[src/rtl/lif_tdm_scheduler_if.sv]
// Bus bundle for the LIF TDM scheduler: sweep control, spike inputs,
// threshold config, event FIFO handshake and status flags.
interface lif_tdm_scheduler_if #(
   parameter int N_NEURONS = 4,
   parameter int V_W       = 8
);
   localparam int ID_W = $clog2(N_NEURONS);

   logic                 tick;
   logic [N_NEURONS-1:0] spike_in;
   logic                 cfg_we;
   logic [V_W-1:0]       cfg_thresh;
   logic                 ev_valid;
   logic [ID_W-1:0]      ev_id;
   logic                 ev_ready;
   logic                 busy;
   logic                 overrun;
   logic                 ev_drop;

   modport master (
      output tick, spike_in, cfg_we, cfg_thresh, ev_ready,
      input  ev_valid, ev_id, busy, overrun, ev_drop
   );

   modport slave (
      input  tick, spike_in, cfg_we, cfg_thresh, ev_ready,
      output ev_valid, ev_id, busy, overrun, ev_drop
   );
endinterface

[src/rtl/lif_tdm_scheduler.sv]
// Time-multiplexed leaky integrate-and-fire scheduler: one shared update
// datapath sweeps all neurons per tick and queues fire events in a FIFO.
module lif_tdm_scheduler #(
   parameter int N_NEURONS      = 4,
   parameter int V_W            = 8,
   parameter int W_IN           = 64,
   parameter int LEAK_SHIFT     = 3,
   parameter int THRESH_DEFAULT = 200,
   parameter int FIFO_DEPTH     = 4
) (
   input logic                  clk,
   input logic                  rst_n,
   lif_tdm_scheduler_if.slave   bus
);
   localparam int ID_W = $clog2(N_NEURONS);
   localparam int AW   = $clog2(FIFO_DEPTH);
   localparam logic [V_W:0]      W_IN_EXT  = (V_W+1)'(W_IN);
   localparam logic [AW:0]       DEPTH_EXT = (AW+1)'(FIFO_DEPTH);
   localparam logic [ID_W-1:0]   LAST_IDX  = ID_W'(N_NEURONS - 1);
   localparam logic [V_W-1:0]    TH_RST    = V_W'(THRESH_DEFAULT);

   typedef enum logic {S_IDLE, S_UPDATE} state_t;

   state_t               r_state, w_state_next;
   logic [ID_W-1:0]      r_idx, w_idx_next;
   logic                 w_start;
   logic [V_W-1:0]       r_v [N_NEURONS];
   logic [N_NEURONS-1:0] r_pend;
   logic [N_NEURONS-1:0] w_clr;
   logic [V_W-1:0]       r_thresh_active, r_thresh_shadow;
   logic                 r_overrun, r_ev_drop;
   logic [ID_W-1:0]      r_fifo [FIFO_DEPTH];
   logic [AW:0]          r_wr_ptr, r_rd_ptr;

   logic                 w_updating;
   logic [V_W-1:0]       w_v_cur, w_v_leak, w_sum_sat;
   logic [V_W:0]         w_sum;
   logic                 w_fire;
   logic                 w_ev_valid, w_full, w_pop, w_push, w_drop;

   always_comb begin
      w_state_next = r_state;
      w_idx_next   = r_idx;
      w_start      = 1'b0;
      case (r_state)
         S_IDLE: begin
            if (bus.tick) begin
               w_state_next = S_UPDATE;
               w_idx_next   = '0;
               w_start      = 1'b1;
            end
         end
         S_UPDATE: begin
            w_idx_next = r_idx + 1'b1;
            if (r_idx == LAST_IDX) begin
               w_state_next = S_IDLE;
            end
         end
         default: w_state_next = S_IDLE;
      endcase
   end

   // Shared datapath; the leak term is a fraction of V so it never underflows.
   assign w_updating = (r_state == S_UPDATE);
   assign w_v_cur    = r_v[r_idx];
   assign w_v_leak   = w_v_cur - (w_v_cur >> LEAK_SHIFT);
   assign w_sum      = {1'b0, w_v_leak} + (r_pend[r_idx] ? W_IN_EXT : '0);
   assign w_sum_sat  = w_sum[V_W] ? '1 : w_sum[V_W-1:0];
   assign w_fire     = w_updating && (w_sum_sat >= r_thresh_active);

   generate
      for (genvar gi = 0; gi < N_NEURONS; gi++) begin : g_clr
         assign w_clr[gi] = w_updating && (r_idx == ID_W'(gi));
      end
   endgenerate

   // A full FIFO still accepts a push when the head is popped in the same cycle.
   assign w_ev_valid = (r_wr_ptr != r_rd_ptr);
   assign w_full     = ((r_wr_ptr - r_rd_ptr) == DEPTH_EXT);
   assign w_pop      = w_ev_valid && bus.ev_ready;
   assign w_push     = w_fire && (!w_full || w_pop);
   assign w_drop     = w_fire && w_full && !w_pop;

   always_ff @(posedge clk or negedge rst_n) begin
      if (!rst_n) begin
         r_state         <= S_IDLE;
         r_idx           <= '0;
         r_pend          <= '0;
         r_thresh_active <= TH_RST;
         r_thresh_shadow <= TH_RST;
         r_overrun       <= 1'b0;
         r_ev_drop       <= 1'b0;
         r_wr_ptr        <= '0;
         r_rd_ptr        <= '0;
         for (int i = 0; i < N_NEURONS; i++) begin
            r_v[i] <= '0;
         end
      end else begin
         r_state <= w_state_next;
         r_idx   <= w_idx_next;
         r_pend  <= (r_pend & ~w_clr) | bus.spike_in;
         if (bus.cfg_we) begin
            r_thresh_shadow <= bus.cfg_thresh;
         end
         if (w_start) begin
            r_thresh_active <= r_thresh_shadow;
         end
         if (w_updating && bus.tick) begin
            r_overrun <= 1'b1;
         end
         if (w_drop) begin
            r_ev_drop <= 1'b1;
         end
         if (w_updating) begin
            r_v[r_idx] <= w_fire ? '0 : w_sum_sat;
         end
         if (w_push) begin
            r_wr_ptr <= r_wr_ptr + 1'b1;
         end
         if (w_pop) begin
            r_rd_ptr <= r_rd_ptr + 1'b1;
         end
      end
   end

   always_ff @(posedge clk) begin
      if (w_push) begin
         r_fifo[r_wr_ptr[AW-1:0]] <= r_idx;
      end
   end

   assign bus.ev_valid = w_ev_valid;
   assign bus.ev_id    = r_fifo[r_rd_ptr[AW-1:0]];
   assign bus.busy     = w_updating;
   assign bus.overrun  = r_overrun;
   assign bus.ev_drop  = r_ev_drop;
endmodule

[src/flat_wrapper.sv]
// flat-port wrapper written by rule: the top's interface ports become plain ports
module lif_tdm_scheduler_flat 
#(
   parameter int N_NEURONS      = 4,
   parameter int V_W            = 8,
   parameter int W_IN           = 64,
   parameter int LEAK_SHIFT     = 3,
   parameter int THRESH_DEFAULT = 200,
   parameter int FIFO_DEPTH     = 4
)
  (clk, rst_n, bus_tick, bus_spike_in, bus_cfg_we, bus_cfg_thresh, bus_ev_ready, bus_ev_valid, bus_ev_id, bus_busy, bus_overrun, bus_ev_drop);
  lif_tdm_scheduler_if #(.N_NEURONS(N_NEURONS), .V_W(V_W)) bus_i ();
  input logic clk;
  input logic rst_n;
  input wire logic [$bits(bus_i.tick)-1:0] bus_tick;
  input wire logic [$bits(bus_i.spike_in)-1:0] bus_spike_in;
  input wire logic [$bits(bus_i.cfg_we)-1:0] bus_cfg_we;
  input wire logic [$bits(bus_i.cfg_thresh)-1:0] bus_cfg_thresh;
  input wire logic [$bits(bus_i.ev_ready)-1:0] bus_ev_ready;
  output wire logic [$bits(bus_i.ev_valid)-1:0] bus_ev_valid;
  output wire logic [$bits(bus_i.ev_id)-1:0] bus_ev_id;
  output wire logic [$bits(bus_i.busy)-1:0] bus_busy;
  output wire logic [$bits(bus_i.overrun)-1:0] bus_overrun;
  output wire logic [$bits(bus_i.ev_drop)-1:0] bus_ev_drop;
  assign bus_i.tick = bus_tick;
  assign bus_i.spike_in = bus_spike_in;
  assign bus_i.cfg_we = bus_cfg_we;
  assign bus_i.cfg_thresh = bus_cfg_thresh;
  assign bus_i.ev_ready = bus_ev_ready;
  assign bus_ev_valid = bus_i.ev_valid;
  assign bus_ev_id = bus_i.ev_id;
  assign bus_busy = bus_i.busy;
  assign bus_overrun = bus_i.overrun;
  assign bus_ev_drop = bus_i.ev_drop;
  lif_tdm_scheduler #(.N_NEURONS(N_NEURONS), .V_W(V_W), .W_IN(W_IN), .LEAK_SHIFT(LEAK_SHIFT), .THRESH_DEFAULT(THRESH_DEFAULT), .FIFO_DEPTH(FIFO_DEPTH)) u_core (.clk(clk), .rst_n(rst_n), .bus(bus_i));
endmodule
[config.mk]
export PLATFORM = asap7
export DESIGN_NAME = lif_tdm_scheduler_flat
export DESIGN_NICKNAME = d
export VERILOG_FILES = /design/src/rtl/lif_tdm_scheduler_if.sv /design/src/rtl/lif_tdm_scheduler.sv /design/src/flat_wrapper.sv
export SDC_FILE = /design/constraint.sdc
export NUM_CORES = 1
export LEC_CHECK = 0
export ABC_AREA = 0
export ABC_CLOCK_PERIOD_IN_PS = 680
export BUFFER_PORTS_ARGS = -buffer_cell BUFx2_ASAP7_75t_R
export CAP_MARGIN = 5
export CORE_ASPECT_RATIO = 0.5
export CORE_MARGIN = 1
export CORE_UTILIZATION = 60
export CORNER = TC
export CTS_CLUSTER_SIZE = 28
export DETAILED_ROUTE_END_ITERATION = 6
export GPL_TIMING_DRIVEN = 0
export PLACE_DENSITY = 0.8
export SLEW_MARGIN = 20
export SYNTH_ARGS = -nofsm -noshare
export SYNTH_HDL_FRONTEND = slang
export SYNTH_SLANG_ARGS = --single-unit
[constraint.sdc]
# times in ps, capacitances in fF
create_clock -name clk -period 680 [get_ports clk]
set_input_delay 34 -clock clk [delete_from_list [all_inputs] [get_ports clk]]
set_output_delay 34 -clock clk [all_outputs]
set_load 0.5 [all_outputs]
[asap7_excerpts/config.mk]
# Some lines of asap7/config.mk
# A value set with ?= is a default, which the design's own settings replace.
export DONT_USE_CELLS          = *x1p*_ASAP7* *xp*_ASAP7*
export DONT_USE_CELLS          += SDF* ICG*
export PLACE_DENSITY ?= 0.60
export MIN_ROUTING_LAYER       ?= M2
export MIN_CLK_ROUTING_LAYER   ?= M4
export MAX_ROUTING_LAYER       ?= M7
[asap7_excerpts/tech.lef]
# Some lines of asap7/lef/asap7_tech_1x_201209.lef
LAYER M1
  TYPE ROUTING ;
  DIRECTION VERTICAL ;
  PITCH 0.036 ;
  WIDTH 0.018 ;
END M1
LAYER M2
  TYPE ROUTING ;
  DIRECTION HORIZONTAL ;
  WIDTH 0.018 ;
  PITCH 0.045 0.036 ;
END M2
LAYER M3
  TYPE ROUTING ;
  DIRECTION VERTICAL ;
  PITCH 0.036 ;
  WIDTH 0.018 ;
END M3
LAYER M4
  TYPE ROUTING ;
  DIRECTION HORIZONTAL ;
  PITCH 0.048 ;
  WIDTH 0.024 ;
END M4
LAYER M5
  TYPE ROUTING ;
  DIRECTION VERTICAL ;
  PITCH 0.048 ;
  WIDTH 0.024 ;
END M5
LAYER M6
  TYPE ROUTING ;
  DIRECTION HORIZONTAL ;
  PITCH 0.064 ;
  WIDTH 0.032 ;
END M6
LAYER M7
  TYPE ROUTING ;
  DIRECTION VERTICAL ;
  PITCH 0.064 ;
  WIDTH 0.032 ;
  TYPE ROUTING ;
  DIRECTION VERTICAL ;
END M7
# Some lines of asap7/lef/asap7sc7p5t_28_R_1x_220121a.lef
SITE asap7sc7p5t
  CLASS CORE ;
  SIZE 0.054 BY 0.270 ;
END asap7sc7p5t
[asap7_excerpts/setRC.tcl]
# Some lines of asap7/setRC.tcl
# kohm/um and fF/um, for estimates until the routed wires are extracted.
set_layer_rc -layer M2 -resistance 4.62311E-02 -capacitance 1.84542E-01
set_layer_rc -layer M3 -resistance 3.63251E-02 -capacitance 1.53955E-01
set_layer_rc -layer M4 -resistance 2.03083E-02 -capacitance 1.89434E-01
set_layer_rc -layer M5 -resistance 1.93005E-02 -capacitance 1.71593E-01
set_layer_rc -layer M6 -resistance 1.18619E-02 -capacitance 1.76146E-01
set_layer_rc -layer M7 -resistance 1.25311E-02 -capacitance 1.47030E-01
set_wire_rc -signal -resistance 3.23151E-02 -capacitance 1.73323E-01
set_wire_rc -clock -resistance 5.13971E-02 -capacitance 1.44549E-01
[asap7_excerpts/cells.lib]
/* Excerpt of the cell library that the flow read, with its values unchanged. Cells: for some kinds
   of gate, the type with the most instances after synthesis (run 1). Some cells of the worst setup
   path after synthesis (run 1) are included. Delay tables are given for some arcs of that path.
   Where several tables fit an arc's edges, the slowest sets its delay; tables that set no delay on
   this path are left out. All files have the units and conditions of the first. Other cells,
   attributes and tables are omitted. */
/* asap7/lib/NLDM/asap7sc7p5t_AO_RVT_TT_nldm_211120.lib.gz */
library (asap7sc7p5t_AO_RVT_TT_nldm_211120) {
  delay_model : table_lookup;
  capacitive_load_unit (1,ff);
  leakage_power_unit : "1pW";
  time_unit : "1ps";
  voltage_unit : "1V";
  nom_temperature : 25;
  nom_voltage : 0.7;
  operating_conditions (PVT_0P7V_25C) {
    process : 1;
    temperature : 25;
    voltage : 0.7;
  }
  cell (AO21x1_ASAP7_75t_R) {
    area : 0.08748;
    leakage_power () {
      value : 121.333;
    }
    pin (Y) {
      direction : output;
      function : "(A1 * A2) + (B)";
      max_capacitance : 46.08;
    }
    pin (A1) {
      direction : input;
      capacitance : 0.556025;
    }
    pin (A2) {
      direction : input;
      capacitance : 0.57002;
    }
    pin (B) {
      direction : input;
      capacitance : 0.570737;
    }
  }
}
/* asap7/lib/NLDM/asap7sc7p5t_INVBUF_RVT_TT_nldm_220122.lib.gz */
library (asap7sc7p5t_INVBUF_RVT_TT_nldm_211120) {
  lu_table_template (delay_template_7x7_x1) {
    variable_1 : input_net_transition;
    variable_2 : total_output_net_capacitance;
  }
  cell (INVx1_ASAP7_75t_R) {
    area : 0.04374;
    leakage_power () {
      value : 51.1588;
    }
    pin (Y) {
      direction : output;
      function : "!A";
      max_capacitance : 46.08;
      timing () {
        related_pin : "A";
        timing_sense : negative_unate;
        timing_type : combinational;
        cell_fall (delay_template_7x7_x1) {
          index_1 ("5, 10, 20, 40, 80, 160, 320");
          index_2 ("0.72, 1.44, 2.88, 5.76, 11.52, 23.04, 46.08");
          values ( \
            "6.00518, 8.39622, 13.0781, 22.4237, 41.1426, 78.379, 153.031", \
            "7.71302, 10.1596, 14.8368, 24.1492, 42.761, 80.0613, 154.617", \
            "10.1061, 13.3743, 18.4017, 27.697, 46.399, 83.5346, 158.105", \
            "13.269, 17.8226, 24.5832, 35.049, 53.655, 90.7296, 165.181", \
            "17.3575, 23.7179, 33.1966, 47.1425, 68.0362, 105.158, 179.514", \
            "22.5185, 31.2389, 44.3655, 63.7283, 92.1292, 134.491, 208.906", \
            "28.6074, 40.4989, 58.5851, 85.3283, 124.678, 182.428, 267.697" \
          );
        }
      }
    }
    pin (A) {
      direction : input;
      capacitance : 0.619928;
    }
  }
}
/* asap7/lib/NLDM/asap7sc7p5t_OA_RVT_TT_nldm_211120.lib.gz */
library (asap7sc7p5t_OA_RVT_TT_nldm_211120) {
  lu_table_template (delay_template_7x7_x1) {
    variable_1 : input_net_transition;
    variable_2 : total_output_net_capacitance;
  }
  cell (OA21x2_ASAP7_75t_R) {
    area : 0.10206;
    pin (Y) {
      direction : output;
      function : "(A1 * B) + (A2 * B)";
      max_capacitance : 92.16;
      timing () {
        related_pin : "B";
        timing_sense : positive_unate;
        timing_type : combinational;
        when : "(A1 * !A2)";
        cell_rise (delay_template_7x7_x1) {
          index_1 ("5, 10, 20, 40, 80, 160, 320");
          index_2 ("1.44, 2.88, 5.76, 11.52, 23.04, 46.08, 92.16");
          values ( \
            "21.7928, 25.4705, 31.8497, 43.6419, 66.6094, 112.272, 203.448", \
            "22.9436, 26.6196, 33.0126, 44.8115, 67.7867, 113.45, 204.626", \
            "25.2324, 28.9025, 35.2839, 47.0827, 70.0692, 115.737, 206.917", \
            "29.2952, 33.0099, 39.4472, 51.2875, 74.2873, 119.955, 211.137", \
            "35.3927, 39.2085, 45.718, 57.6294, 80.7269, 126.425, 217.599", \
            "43.9124, 47.909, 54.5765, 66.5786, 89.7647, 135.739, 226.766", \
            "55.1543, 59.5648, 66.5564, 78.8002, 101.9, 147.681, 239.123" \
          );
        }
      }
    }
    pin (A1) {
      direction : input;
      capacitance : 0.554684;
    }
    pin (A2) {
      direction : input;
      capacitance : 0.584891;
    }
    pin (B) {
      direction : input;
      capacitance : 0.572654;
    }
  }
}
/* asap7/lib/NLDM/asap7sc7p5t_SEQ_RVT_TT_nldm_220123.lib */
library (asap7sc7p5t_SEQ_RVT_TT_nldm_220123) {
  cell (DFFASRHQNx1_ASAP7_75t_R) {
    area : 0.37908;
    leakage_power () {
      value : 288.555;
    }
    pin (QN) {
      direction : output;
      function : "IQN";
      max_capacitance : 46.08;
    }
    pin (CLK) {
      direction : input;
      capacitance : 0.462899;
    }
    pin (D) {
      direction : input;
      capacitance : 0.561679;
    }
    pin (RESETN) {
      direction : input;
      capacitance : 0.73979;
    }
    pin (SETN) {
      direction : input;
      capacitance : 1.07945;
    }
    ff (IQN,IQNN) {
      clear : "!SETN";
      clocked_on : "CLK";
      next_state : "!D";
      preset : "!RESETN";
    }
  }
}
/* asap7/lib/NLDM/asap7sc7p5t_SIMPLE_RVT_TT_nldm_211120.lib.gz */
library (asap7sc7p5t_SIMPLE_RVT_TT_nldm_211120) {
  lu_table_template (delay_template_7x7_x1) {
    variable_1 : input_net_transition;
    variable_2 : total_output_net_capacitance;
  }
  cell (FAx1_ASAP7_75t_R) {
    area : 0.20412;
    pin (CON) {
      direction : output;
      function : "(!A * !B) + (!A * !CI) + (!B * !CI)";
      max_capacitance : 46.08;
      timing () {
        related_pin : "B";
        timing_sense : negative_unate;
        timing_type : combinational;
        when : "(!A * CI)";
        cell_rise (delay_template_7x7_x1) {
          index_1 ("5, 10, 20, 40, 80, 160, 320");
          index_2 ("0.72, 1.44, 2.88, 5.76, 11.52, 23.04, 46.08");
          values ( \
            "20.7294, 26.5292, 37.8687, 60.2859, 104.902, 193.974, 371.953", \
            "22.0323, 27.8644, 39.2851, 61.7625, 106.419, 195.523, 373.518", \
            "25.1712, 31.0582, 42.4856, 65.0766, 109.92, 198.8, 376.758", \
            "31.3969, 37.3889, 48.8179, 71.462, 115.987, 204.983, 383.017", \
            "40.8673, 48.7859, 62.1696, 84.9943, 129.449, 218.753, 396.811", \
            "53.9354, 64.2032, 82.0379, 110.416, 156.685, 245.6, 424.186", \
            "71.8345, 85.1595, 108.977, 146.849, 206.758, 299.772, 477.498" \
          );
        }
      }
    }
    pin (SN) {
      direction : output;
      function : "(A * B * !CI) + (A * !B * CI) + (!A * B * CI) + (!A * !B * !CI)";
      max_capacitance : 46.08;
    }
    pin (A) {
      direction : input;
      capacitance : 1.82696;
    }
    pin (B) {
      direction : input;
      capacitance : 1.99671;
    }
    pin (CI) {
      direction : input;
      capacitance : 1.49446;
    }
  }
  cell (NOR2x1_ASAP7_75t_R) {
    area : 0.08748;
    leakage_power () {
      value : 82.0628;
    }
    pin (Y) {
      direction : output;
      function : "(!A * !B)";
      max_capacitance : 46.08;
    }
    pin (A) {
      direction : input;
      capacitance : 1.00136;
    }
    pin (B) {
      direction : input;
      capacitance : 1.01718;
    }
  }
}
**Word-level counts from Yosys, hierarchy flattened**

Memories as Yosys holds them, arrays and structs flattened.
Cells that the tools add are included.

- Multiplexer cells: 19
- Magnitude comparators: 4
- Reduce and logical (&&, ||, !) cells: 15
- Add/subtract/negate cells: 6
- Bitwise logic cells: 5
- Eq/ne operators: 6

Operators with widths:

| operator | number |
|---|---|
| 8-bit 2-to-1 mux | 5 |
| 32-bit bitwise mux | 1 |
| 8-bit binary-select mux with 2-bit select | 1 |
| 8-bit demux with 2-bit select | 1 |
| 1-bit logical AND | 11 |
| 8-bit by 9-bit adder with 9-bit output | 1 |
| 8-bit >= comparator | 1 |
| 8-bit by 5-bit subtractor with 8-bit output | 1 |
| 7-bit 2-to-1 mux | 1 |
| 3-bit by 1-bit adder with 3-bit output, second input constant | 2 |
| 1-bit 2-to-1 mux | 6 |
| 4-bit AND | 1 |
| 2-bit equality test, second input constant | 2 |
| 4-bit inverter | 1 |
| 4-bit bitwise OR | 1 |
| 2-bit case mux with 2 select lines | 1 |
| 3-bit equality test, second input constant | 1 |
| 3-bit >= comparator, second input constant | 1 |
| 2-bit by 3-bit < comparator with 1-bit output, second input constant | 1 |
| 3-bit by 1-bit < comparator with 1-bit output, second input constant | 1 |
| 3-bit != test | 1 |
| 2-bit inverter with 3-bit output | 1 |
| 3-bit subtractor | 1 |
| 2-bit by 1-bit adder with 2-bit output, second input constant | 1 |
| 9 further kinds | 10 |

- RAM bits: 8
- Memories kept: 1
- Word-level logic and storage cells: 69
- Bits in registers: 63

Memory list:

| name | depth | bits a word | read ports | clocked after memory_dff | wr ports | RTL line | source |
|---|---|---|---|---|---|---|---|
| u_core.r_fifo | 4 | 2 | 1 | 0 | 1 | lif_tdm_scheduler.sv:32 | `logic [ID_W-1:0] r_fifo [FIFO_DEPTH];` |

**Depth between registers and ports, before layout**

Gate-level depths: netlist (run 1).

- Depth in word-level cells: 12
- Depth in mapped cells: 17
- Depth with buffers taken out: 15

**Least setup slack after synthesis (run 1)**

Ideal clock, no wire load.

- Path kind: reg-to-reg
- Start: reg u_core.r_idx[0]
- End: reg u_core.r_v[2] (netlist bit)
- Data arrival time: 588.0 ps
- Setup time: 18.9 ps
- Slack: 73.2 ps
- Path buffers: 4
- Stages on the path, launching flop included: 18
- Cells stage by stage: DFFASRHQNx1 BUFx2 BUFx2 NAND2x1 OA211x2 AO21x1 FAx1 INVx1 AND5x1 AO221x1 BUFx6f AO22x1 OA22x2 AO222x2 AOI22x1 BUFx6f OA21x2 OA21x2

- Word-level cells in the longest chain between the ends: 11
- Elaborated cells between the ends (all ways): 19
- Classes of those cells: add/sub: 2; order compare: 3; mux: 11; bitwise: 1; reduce/logical: 2

Ends and longest elaborated chain:

| item | RTL line | source |
|---|---|---|
| start, declared | lif_tdm_scheduler.sv:25 | `logic [ID_W-1:0] r_idx, w_idx_next;` |
| start signal, assigned | lif_tdm_scheduler.sv:100 | `r_idx <= w_idx_next;` |
| 2-bit inverter with 3-bit output | lif_tdm_scheduler.sv:65, lif_tdm_scheduler.sv:115 |  |
| 8-bit binary-select mux with 2-bit select | lif_tdm_scheduler.sv:65 | `assign w_v_cur = r_v[r_idx];` |
| 8-bit 2-to-1 mux (implied by the code) (2 in series) | lif_tdm_scheduler.sv:65 |  |
| 8-bit by 5-bit subtractor with 8-bit output | lif_tdm_scheduler.sv:66 | `assign w_v_leak = w_v_cur - (w_v_cur >> LEAK_SHIFT);` |
| 8-bit by 9-bit adder with 9-bit output | lif_tdm_scheduler.sv:67 | `assign w_sum = {1'b0, w_v_leak} + (r_pend[r_idx] ? W_IN_EXT : '0);` |
| 8-bit 2-to-1 mux | lif_tdm_scheduler.sv:68 | `assign w_sum_sat = w_sum[V_W] ? '1 : w_sum[V_W-1:0];` |
| 8-bit >= comparator | lif_tdm_scheduler.sv:69 | `assign w_fire = w_updating && (w_sum_sat >= r_thresh_active);` |
| 1-bit logical AND | lif_tdm_scheduler.sv:69 |  |
| 8-bit 2-to-1 mux | lif_tdm_scheduler.sv:115 | `r_v[r_idx] <= w_fire ? '0 : w_sum_sat;` |
| 32-bit bitwise mux (*) | lif_tdm_scheduler.sv:115 |  |
| end signal, assigned by index | lif_tdm_scheduler.sv:115 |  |
| end, declared | lif_tdm_scheduler.sv:27 | `logic [V_W-1:0] r_v [N_NEURONS];` |

Every way passes the cells marked *; elsewhere a longest branch is shown, timed or not. The select of a mux whose other input is x is not followed.
A chain may end at the register's enable or synchronous reset.

**Final worst setup path (run 1)**

- Start: reg u_core.r_idx[1]
- End: reg u_core.r_v[2] (netlist bit)

The elaborated chain is that of the path after synthesis.

**Use of the excerpt's cells after synthesis (run 1)**

Instances and area:

| cell type | number | area of all instances (um^2) |
|---|---|---|
| DFFASRHQNx1 | 63 | 23.882 |
| AO21x1 | 43 | 3.762 |
| NOR2x1 | 42 | 3.674 |
| INVx1 | 34 | 1.487 |
| OA21x2 | 20 | 2.041 |
| FAx1 | 2 | 0.408 |
| other types (35) | 237 | 29.218 |
| total | 441 | 64.473 |

**Worst setup path after synthesis (run 1), arc by arc**

Ideal clock, no wire load.

- Path kind: reg-to-reg
- Clock arrival at the launching flip-flop: 0.0 ps

Arc by arc:

| cell type | timing arc | transitions | input transition (ps) | fanout | load capacitance (fF) | arc delay (ps) |
|---|---|---|---|---|---|---|
| DFFASRHQNx1 | CLK->QN | rise->rise | 0.0 | 6 | 5.08 | 74.0 |
| BUFx2 | A->Y | rise->rise | 57.6 | 10 | 7.05 | 43.0 |
| BUFx2 | A->Y | rise->rise | 35.4 | 10 | 7.41 | 39.1 |
| NAND2x1 | B->Y | rise->fall | 36.4 | 1 | 0.39 | 10.7 |
| OA211x2 | B->Y | fall->fall | 12.1 | 1 | 0.57 | 35.1 |
| AO21x1 | B->Y | fall->fall | 12.6 | 1 | 2.00 | 27.8 |
| FAx1 | B->CON | fall->rise | 18.3 | 3 | 3.13 | 43.9 |
| INVx1 | A->Y | rise->fall | 74.1 | 1 | 0.52 | 15.0 |
| AND5x1 | A->Y | fall->fall | 18.0 | 5 | 3.65 | 32.9 |
| AO221x1 | B2->Y | fall->fall | 28.5 | 2 | 1.67 | 38.7 |
| BUFx6f | A->Y | fall->fall | 18.9 | 10 | 7.05 | 23.9 |
| AO22x1 | A1->Y | fall->fall | 12.8 | 4 | 2.10 | 33.2 |
| OA22x2 | B1->Y | fall->fall | 20.2 | 1 | 0.50 | 27.7 |
| AO222x2 | B2->Y | fall->fall | 9.2 | 2 | 1.37 | 43.2 |
| AOI22x1 | B1->Y | fall->rise | 15.5 | 4 | 2.87 | 23.9 |
| BUFx6f | A->Y | rise->rise | 36.8 | 10 | 7.23 | 27.5 |
| OA21x2 | B->Y | rise->rise | 15.7 | 4 | 2.30 | 26.4 |
| OA21x2 | A2->Y | rise->rise | 17.0 | 1 | 0.56 | 21.9 |

- Data arrival time: 588.0 ps
- Required time: 661.1 ps
- Slack: 73.2 ps

==> results of run 1 <==
-- metal layers --
layer	part of all wire [%]	up-vias	GRT usage (%)	routed length, um
M1	-	1699	-	-
M6	0	0	0	0
M4	13	25	3.198	156
M3	47	313	18.92	583
M5	1.5	0	1.675	18
M7	0	-	0	0
M2	39	2539	24.80	479
-- cell usage after synthesis (all sizes together) (5+ instances only) --
master	n	area share (%)
OA211	17	3.1
AO211	17	6.2
DFFHQN	8	3.6
OAI21	9	1.6
XNOR2	7	1.8
AO22	5	1.0
AOI211	10	2.7
BUF	26	3.5
OR3	17	2.3
DFFASRHQN	63	37
NAND2	23	3.1
INV	36	2.5
NOR2	42	5.7
OA21	20	3.2
AOI21	13	2.4
AO21	51	7.1
AND2	23	3.4
OR4	5	0.79
AND3	21	2.8
-- worst reg2reg max path: cells and delay by family (launching register included) --
family | cells | stage delay, ps
DFF | 1 | 68
buffers and inverters | 6 | 172
AOI/OAI and AO/OA | 9 | 320
and+or+nand+nor | 1 | 36
adders and majority gates | 1 | 46
-- per-stage QoR --
stage,setup WS (ps),utilization (%)
final,22.88,71.44
after CTS,6.881,71.21
after detailed placement,13.58,68.63
after global routing,10.28,71.44
after global placement,13.83,68.62
after floorplan,73.16,-
-- timing repair --
action	in CTS	in global routing
endpoints found under the hold margin	13	7
hold buffers	14	2
setup buffers	0	1
setup endpoints to repair	0	26
-- flip-flops by register name, summed over array words and instances (netlist names), 2 cells and up --
name and flops:
u_core.r_v 32, u_core.r_thresh_active 8, u_core.r_idx 2, u_core.r_pend 4, u_core.r_fifo 8, u_core.r_thresh_shadow 8, u_core.r_wr_ptr 3, u_core.r_rd_ptr 3
-- worst max-delay path by stage --
stage	from	end	slack, ps	depth (start not counted)
3_5_place_dp	u_core.r_idx[0]	u_core.r_v[26]	14	17
4_1_cts	u_core.r_idx[0]	u_core.r_v[26]	7	17
3_3_place_gp	u_core.r_idx[0]	u_core.r_v[2]	14	17
5_1_grt	u_core.r_idx[1]	u_core.r_v[2]	10	17
2_1_floorplan	u_core.r_idx[0]	u_core.r_v[2]	73	17
6_report	u_core.r_idx[1]	u_core.r_v[2]	23	17
-- layout make-up --
cell class                 count  area (um2)
multi-input combinational    307       34.37
fill                         559       29.23
sequential                    71       26.21
timing repair buffer          38       2.799
tie                           63       2.756
buffer                        26       2.231
inverter                      36       1.618
tap                           52       1.516
clock buffer                  12       1.268
clock inverter                 4      0.3499
-- cells by family after synthesis --
logic type      synth area share (%)
compound gates                 29.53
simple gates                   20.62
flops                          40.66
buf+inv                        5.970
xor+xnor                       2.510
fa+ha+maj                     0.6332
other cells                  0.06784
==> impl_metrics.py, run 1 <==
metrics = {
    "routing": {
        "first_iter_violations": 102,
        "routedWlPerCell_um": 2.033,
        "drc_errors": 0,
        "avgViaCountPerCell": 7.514,
        "dr.pass1.iters": 4,
        "ant_nets": 0,
        "vias": 4576,
        "wl_mm": 1.238,
    },
    "cells_and_area": {
        "antenna-diode-count": 0,
        "final_cell_area_um2": 73.12,
        "final_nets": 571,
        "layout_common_cells": "DFFASRHQNx1 (63), TIEHIx1 (63), BUFx2 (57)",
        "layoutNonFillerInstCount": 609,
        "syn_to_final_growth_pct": 13.41,
        "drive_gt1_share_pct": 32.85,
    },
    "critical_path": {
        "r2r_end": "u_core.r_v[2]",
        "endpoint_kind": "flop",
        "worstSetupStartpointType": "flop",
        "crit_buf_inv": 6,
        "critPathMaxStageDelay_ps": 68,
        "path_max_fanout": 10,
        "worstPathCellList": "BUFx3, BUFx2, OA211x2, AOI211x1, INVx1, FAx1, INVx1, AND5x1, AO221x1, BUFx6f, AO22x1, AO22x1, AO222x2, AOI22x1, BUFx6f, OA21x2, OA21x2",
        "rrSetupSlack_ps": 23,
        "crit_slowest_cell": "DFFASRHQNx1",
        "r2r_start": "u_core.r_idx[1]",
        "crit_family": "compound AO/OA/AOI/OAI gates",
        "arrival_ps": 704,
        "crit_type": "reg -> reg",
        "r2r_cells": 17,
        "required_ps": 726,
    },
    "floorplan": {
        "io_pins": 23,
        "die_h_um": 9.330,
        "rows": 26,
        "dieArea_um2": 155.4,
        "placeableCoreArea_um2": 102.4,
        "initial_core_util_pct": 62.99,
        "die_w_um": 16.66,
    },
    "synth": {
        "ys.flop_type": "DFFASRHQNx1",
        "syn_area_per_cell_um2": 0.1462,
        "yosysSeqAreaShare_pct": 40.66,
        "syn-cell-area_um2": 64.47,
        "synth_cell_type_count": 41,
        "postSynthCellCount": 441,
        "ys_warn_count": 1,
        "async_flop_share_pct": 88.73,
        "synth_seq_cells": 71,
    },
    "timing": {
        "maxSlewHeadroom_pct": 25.61,
        "finalHoldViolations": 0,
        "drv_slew": 0,
        "skew_ps": 4.494,
        "setup_tns_ps": 0,
        "fmax_ghz": 1.522,
        "whs_ps": 0.6483,
        "worst_pin_slew_ps": 238.0,
        "post-route-period-util_pct": 96.64,
        "period_needed_ps": 657.1,
        "rsz0062_at_grt": "false",
        "finalSetupViolations": 0,
    },
    "clock_tree": {
        "clk_pin_slew_ps": 25,
        "post_cts_resized": 0,
        "numCtsBuffers": 9,
        "htree_levels": 3,
        "tritoncts": "done",
        "clk_latency_ps": 64,
        "cts-root-buf": "BUFx4",
        "clockBufferDepth": 2,
        "cts_sinks": 71,
    },
    "status": {
        "outcome": "finished clean",
    },
    "global_route": {
        "gr-total-overflow": 0,
        "grt_max_degree": 64,
        "grt_usage_pct": 9.965,
        "grt_pass1_wl_mm": 1.996,
        "grt_pass1_vias": 3994,
    },
    "worst_hold_path": {
        "min_path_type": "in -> reg",
        "hold_depth": 4,
        "hold_end": "u_core.r_pend[0]",
        "hp-start": "bus_spike_in[0]",
    },
    "placed_design": {
        "dp.cells": 576,
        "place_area_um2": 70.25,
        "finalWeightedCongestion": 0.5760,
        "place_hpwl_um": 898.3,
        "io_buffers": 21,
    },
    "run": {
        "max-cap-violations": 0,
    },
}
Power of run 1 is not shown: default switching activity piles up to over one toggle a cycle in this logic, so the estimate is an artifact.
==> run 2: changes to the inputs <==
- CELL_PAD_IN_SITES_DETAIL_PLACEMENT: not set -> 0
- CELL_PAD_IN_SITES_GLOBAL_PLACEMENT: not set -> 2
- CORE_UTILIZATION: 60 -> 43
- PLACE_DENSITY: 0.8 -> 0.82
==> run 2 against run 1 <==
Maximum frequency about the same; utilization down 20 points; final area up 2.0%; count of clock-buffer cells in the layout unchanged; routed wire length up 10%; die area up 32%; largest cell class unchanged.
==> impl_metrics.py, run 2 (same netlist as run 1, synthesis figures left out) <==
metrics = {
    "cells_and_area": {
        "n_fill_cell": 794,
        "regArea_um2": 26.21,
        "top_register": "u_core.r_v",
        "final_nets": 582,
        "syn_to_final_growth_pct": 15.69,
        "antenna-diode-count": 0,
        "drive_gt1_share_pct": 34.15,
        "largest_reg_flops": 32,
        "layout_common_cells": "DFFASRHQNx1 (63), TIEHIx1 (63), BUFx2 (62)",
        "final_util_pct": 51.57,
        "multi_input_area_um2": 34.37,
    },
    "run": {
        "max-cap-violations": 0,
    },
    "timing": {
        "period_needed_ps": 656.5,
        "skew_ps": 5.386,
        "setup_tns_ps": 0,
        "drv_slew": 0,
        "maxSlewHeadroom_pct": 66.74,
        "rsz0062_at_grt": "false",
        "fmax_ghz": 1.523,
        "finalHoldViolations": 0,
        "finalSetupViolations": 0,
        "worst_pin_slew_ps": 106.4,
        "post-route-period-util_pct": 96.54,
    },
    "routing": {
        "drc_errors": 0,
        "ant_nets": 0,
        "first_iter_violations": 116,
        "wl_mm": 1.362,
        "dr.pass1.iters": 4,
        "avgViaCountPerCell": 7.286,
        "vias": 4590,
        "routedWlPerCell_um": 2.162,
    },
    "global_route": {
        "grt_usage_pct": 8.271,
        "grt_pass1_vias": 4017,
        "gr-total-overflow": 0,
        "grt_max_degree": 64,
        "grt_pass1_wl_mm": 2.108,
    },
    "critical_path": {
        "rrSetupSlack_ps": 23,
        "cp-endpoint": "u_core.r_v[2]",
        "crit_type": "reg -> reg",
        "crit_slowest_cell": "DFFASRHQNx1",
        "arrival_ps": 703,
        "endpoint_kind": "flop",
        "critPathMaxStageDelay_ps": 71,
        "worstPathCellList": "BUFx4f, BUFx3, OA211x2, AOI211x1, INVx1, FAx1, INVx1, AND5x1, AO221x1, BUFx6f, AO22x1, OA22x2, AO222x2, AOI22x1, BUFx6f, OA21x2, OA21x2",
        "r2r_start": "u_core.r_idx[1]",
        "worst-path-stages": 17,
        "r2r_cells": 17,
        "crit_buf_inv": 6,
        "crit_family": "compound AO/OA/AOI/OAI gates",
        "worstSetupStartpointType": "flop",
        "path_max_fanout": 10,
        "crit_start": "u_core.r_idx[1]",
        "required_ps": 726,
        "r2r_end": "u_core.r_v[2]",
    },
    "clock_tree": {
        "htree_levels": 3,
        "clockBufferDepth": 2,
        "clk_pin_slew_ps": 25,
        "numCtsBuffers": 9,
        "cts-root-buf": "BUFx4",
        "clk_latency_ps": 65,
        "cts_sinks": 71,
        "tritoncts": "done",
    },
    "floorplan": {
        "die_w_um": 19.32,
        "initial_core_util_pct": 44.58,
        "rows": 31,
        "placeableCoreArea_um2": 144.6,
        "dieArea_um2": 205.9,
        "die_h_um": 10.66,
        "io_pins": 23,
    },
    "status": {
        "outcome": "finished clean",
    },
    "worst_hold_path": {
        "min_path_type": "in -> reg",
        "hold_depth": 4,
    },
    "placed_design": {
        "finalWeightedCongestion": 0.5790,
        "place_hpwl_um": 984.6,
        "io_buffers": 21,
    },
}
[run 2: changes by cell type in the layout (fill, tap and decap cells not counted), sizes merged]
cell  change
BUF      +11
[run 2: how the worst min path moves through the flow]
stage,startpoint,to,slack [ps]
after floorplan,rst_n,u_core.r_thresh_active[3],7
after CTS,bus_cfg_thresh[1],u_core.r_thresh_shadow[1],0.8
final,bus_spike_in[1],u_core.r_pend[1],2
after global routing,bus_cfg_we,u_core.r_thresh_shadow[1],0.7
after detailed placement,bus_spike_in[0],u_core.r_pend[0],55
after global placement,bus_spike_in[0],u_core.r_pend[0],54
[run 2: timing repair]
action                     4_1_cts  5_1_grt
hold endpoints to repair        13       36
setup endpoints to repair       11       14
hold buffers                    15       10
gates resized for setup          0        3
gates cloned                     0        0
pin swaps                        0        2
setup buffers                    1        1
[run 2: cell type report]
class	instances	share of cell area (%)
plain buffers	26	3.069
clock buffers	12	1.818
clock inverters	4	0.4300
inverters	36	2.170
multi-input cells	307	46.07
flip-flops and latches	71	35.14
well taps	62	2.424
tie cells	63	3.694
repair buffers	49	5.180
[run 2: worst reg2reg max path, stage delays in order (launching register included)]
cell	delay, ps
DFFASRHQNx1	71
BUFx4f	35
BUFx3	34
OA211x2	50
AOI211x1	26
INVx1	21
FAx1	48
INVx1	17
AND5x1	37
AO221x1	43
BUFx6f	25
AO22x1	38
OA22x2	30
AO222x2	45
AOI22x1	29
BUFx6f	32
OA21x2	33
OA21x2	24
[run 2: metal layers]
layer / global-route usage (%) / routed length (um)
M4: 2.264 / 96
M3: 15.82 / 636
M2: 20.80 / 613
M6: 0 / 0
M7: 0 / 0
M5: 1.441 / 16
[run 2: through the flow]
step           std cells  setup slack (ps)  area, um2  hold slack (ps)
2_1_floorplan        503             73.16      67.18            7.332
6_report             630             23.50      74.59            2.368
4_1_cts              618             15.51      73.40           0.7937
5_1_grt              630            0.7871      74.59           0.7418
3_3_place_gp         586             1.617      70.52            54.47
3_5_place_dp         586            0.4995      70.54            54.90
Power of run 2 is left out for the same reason.
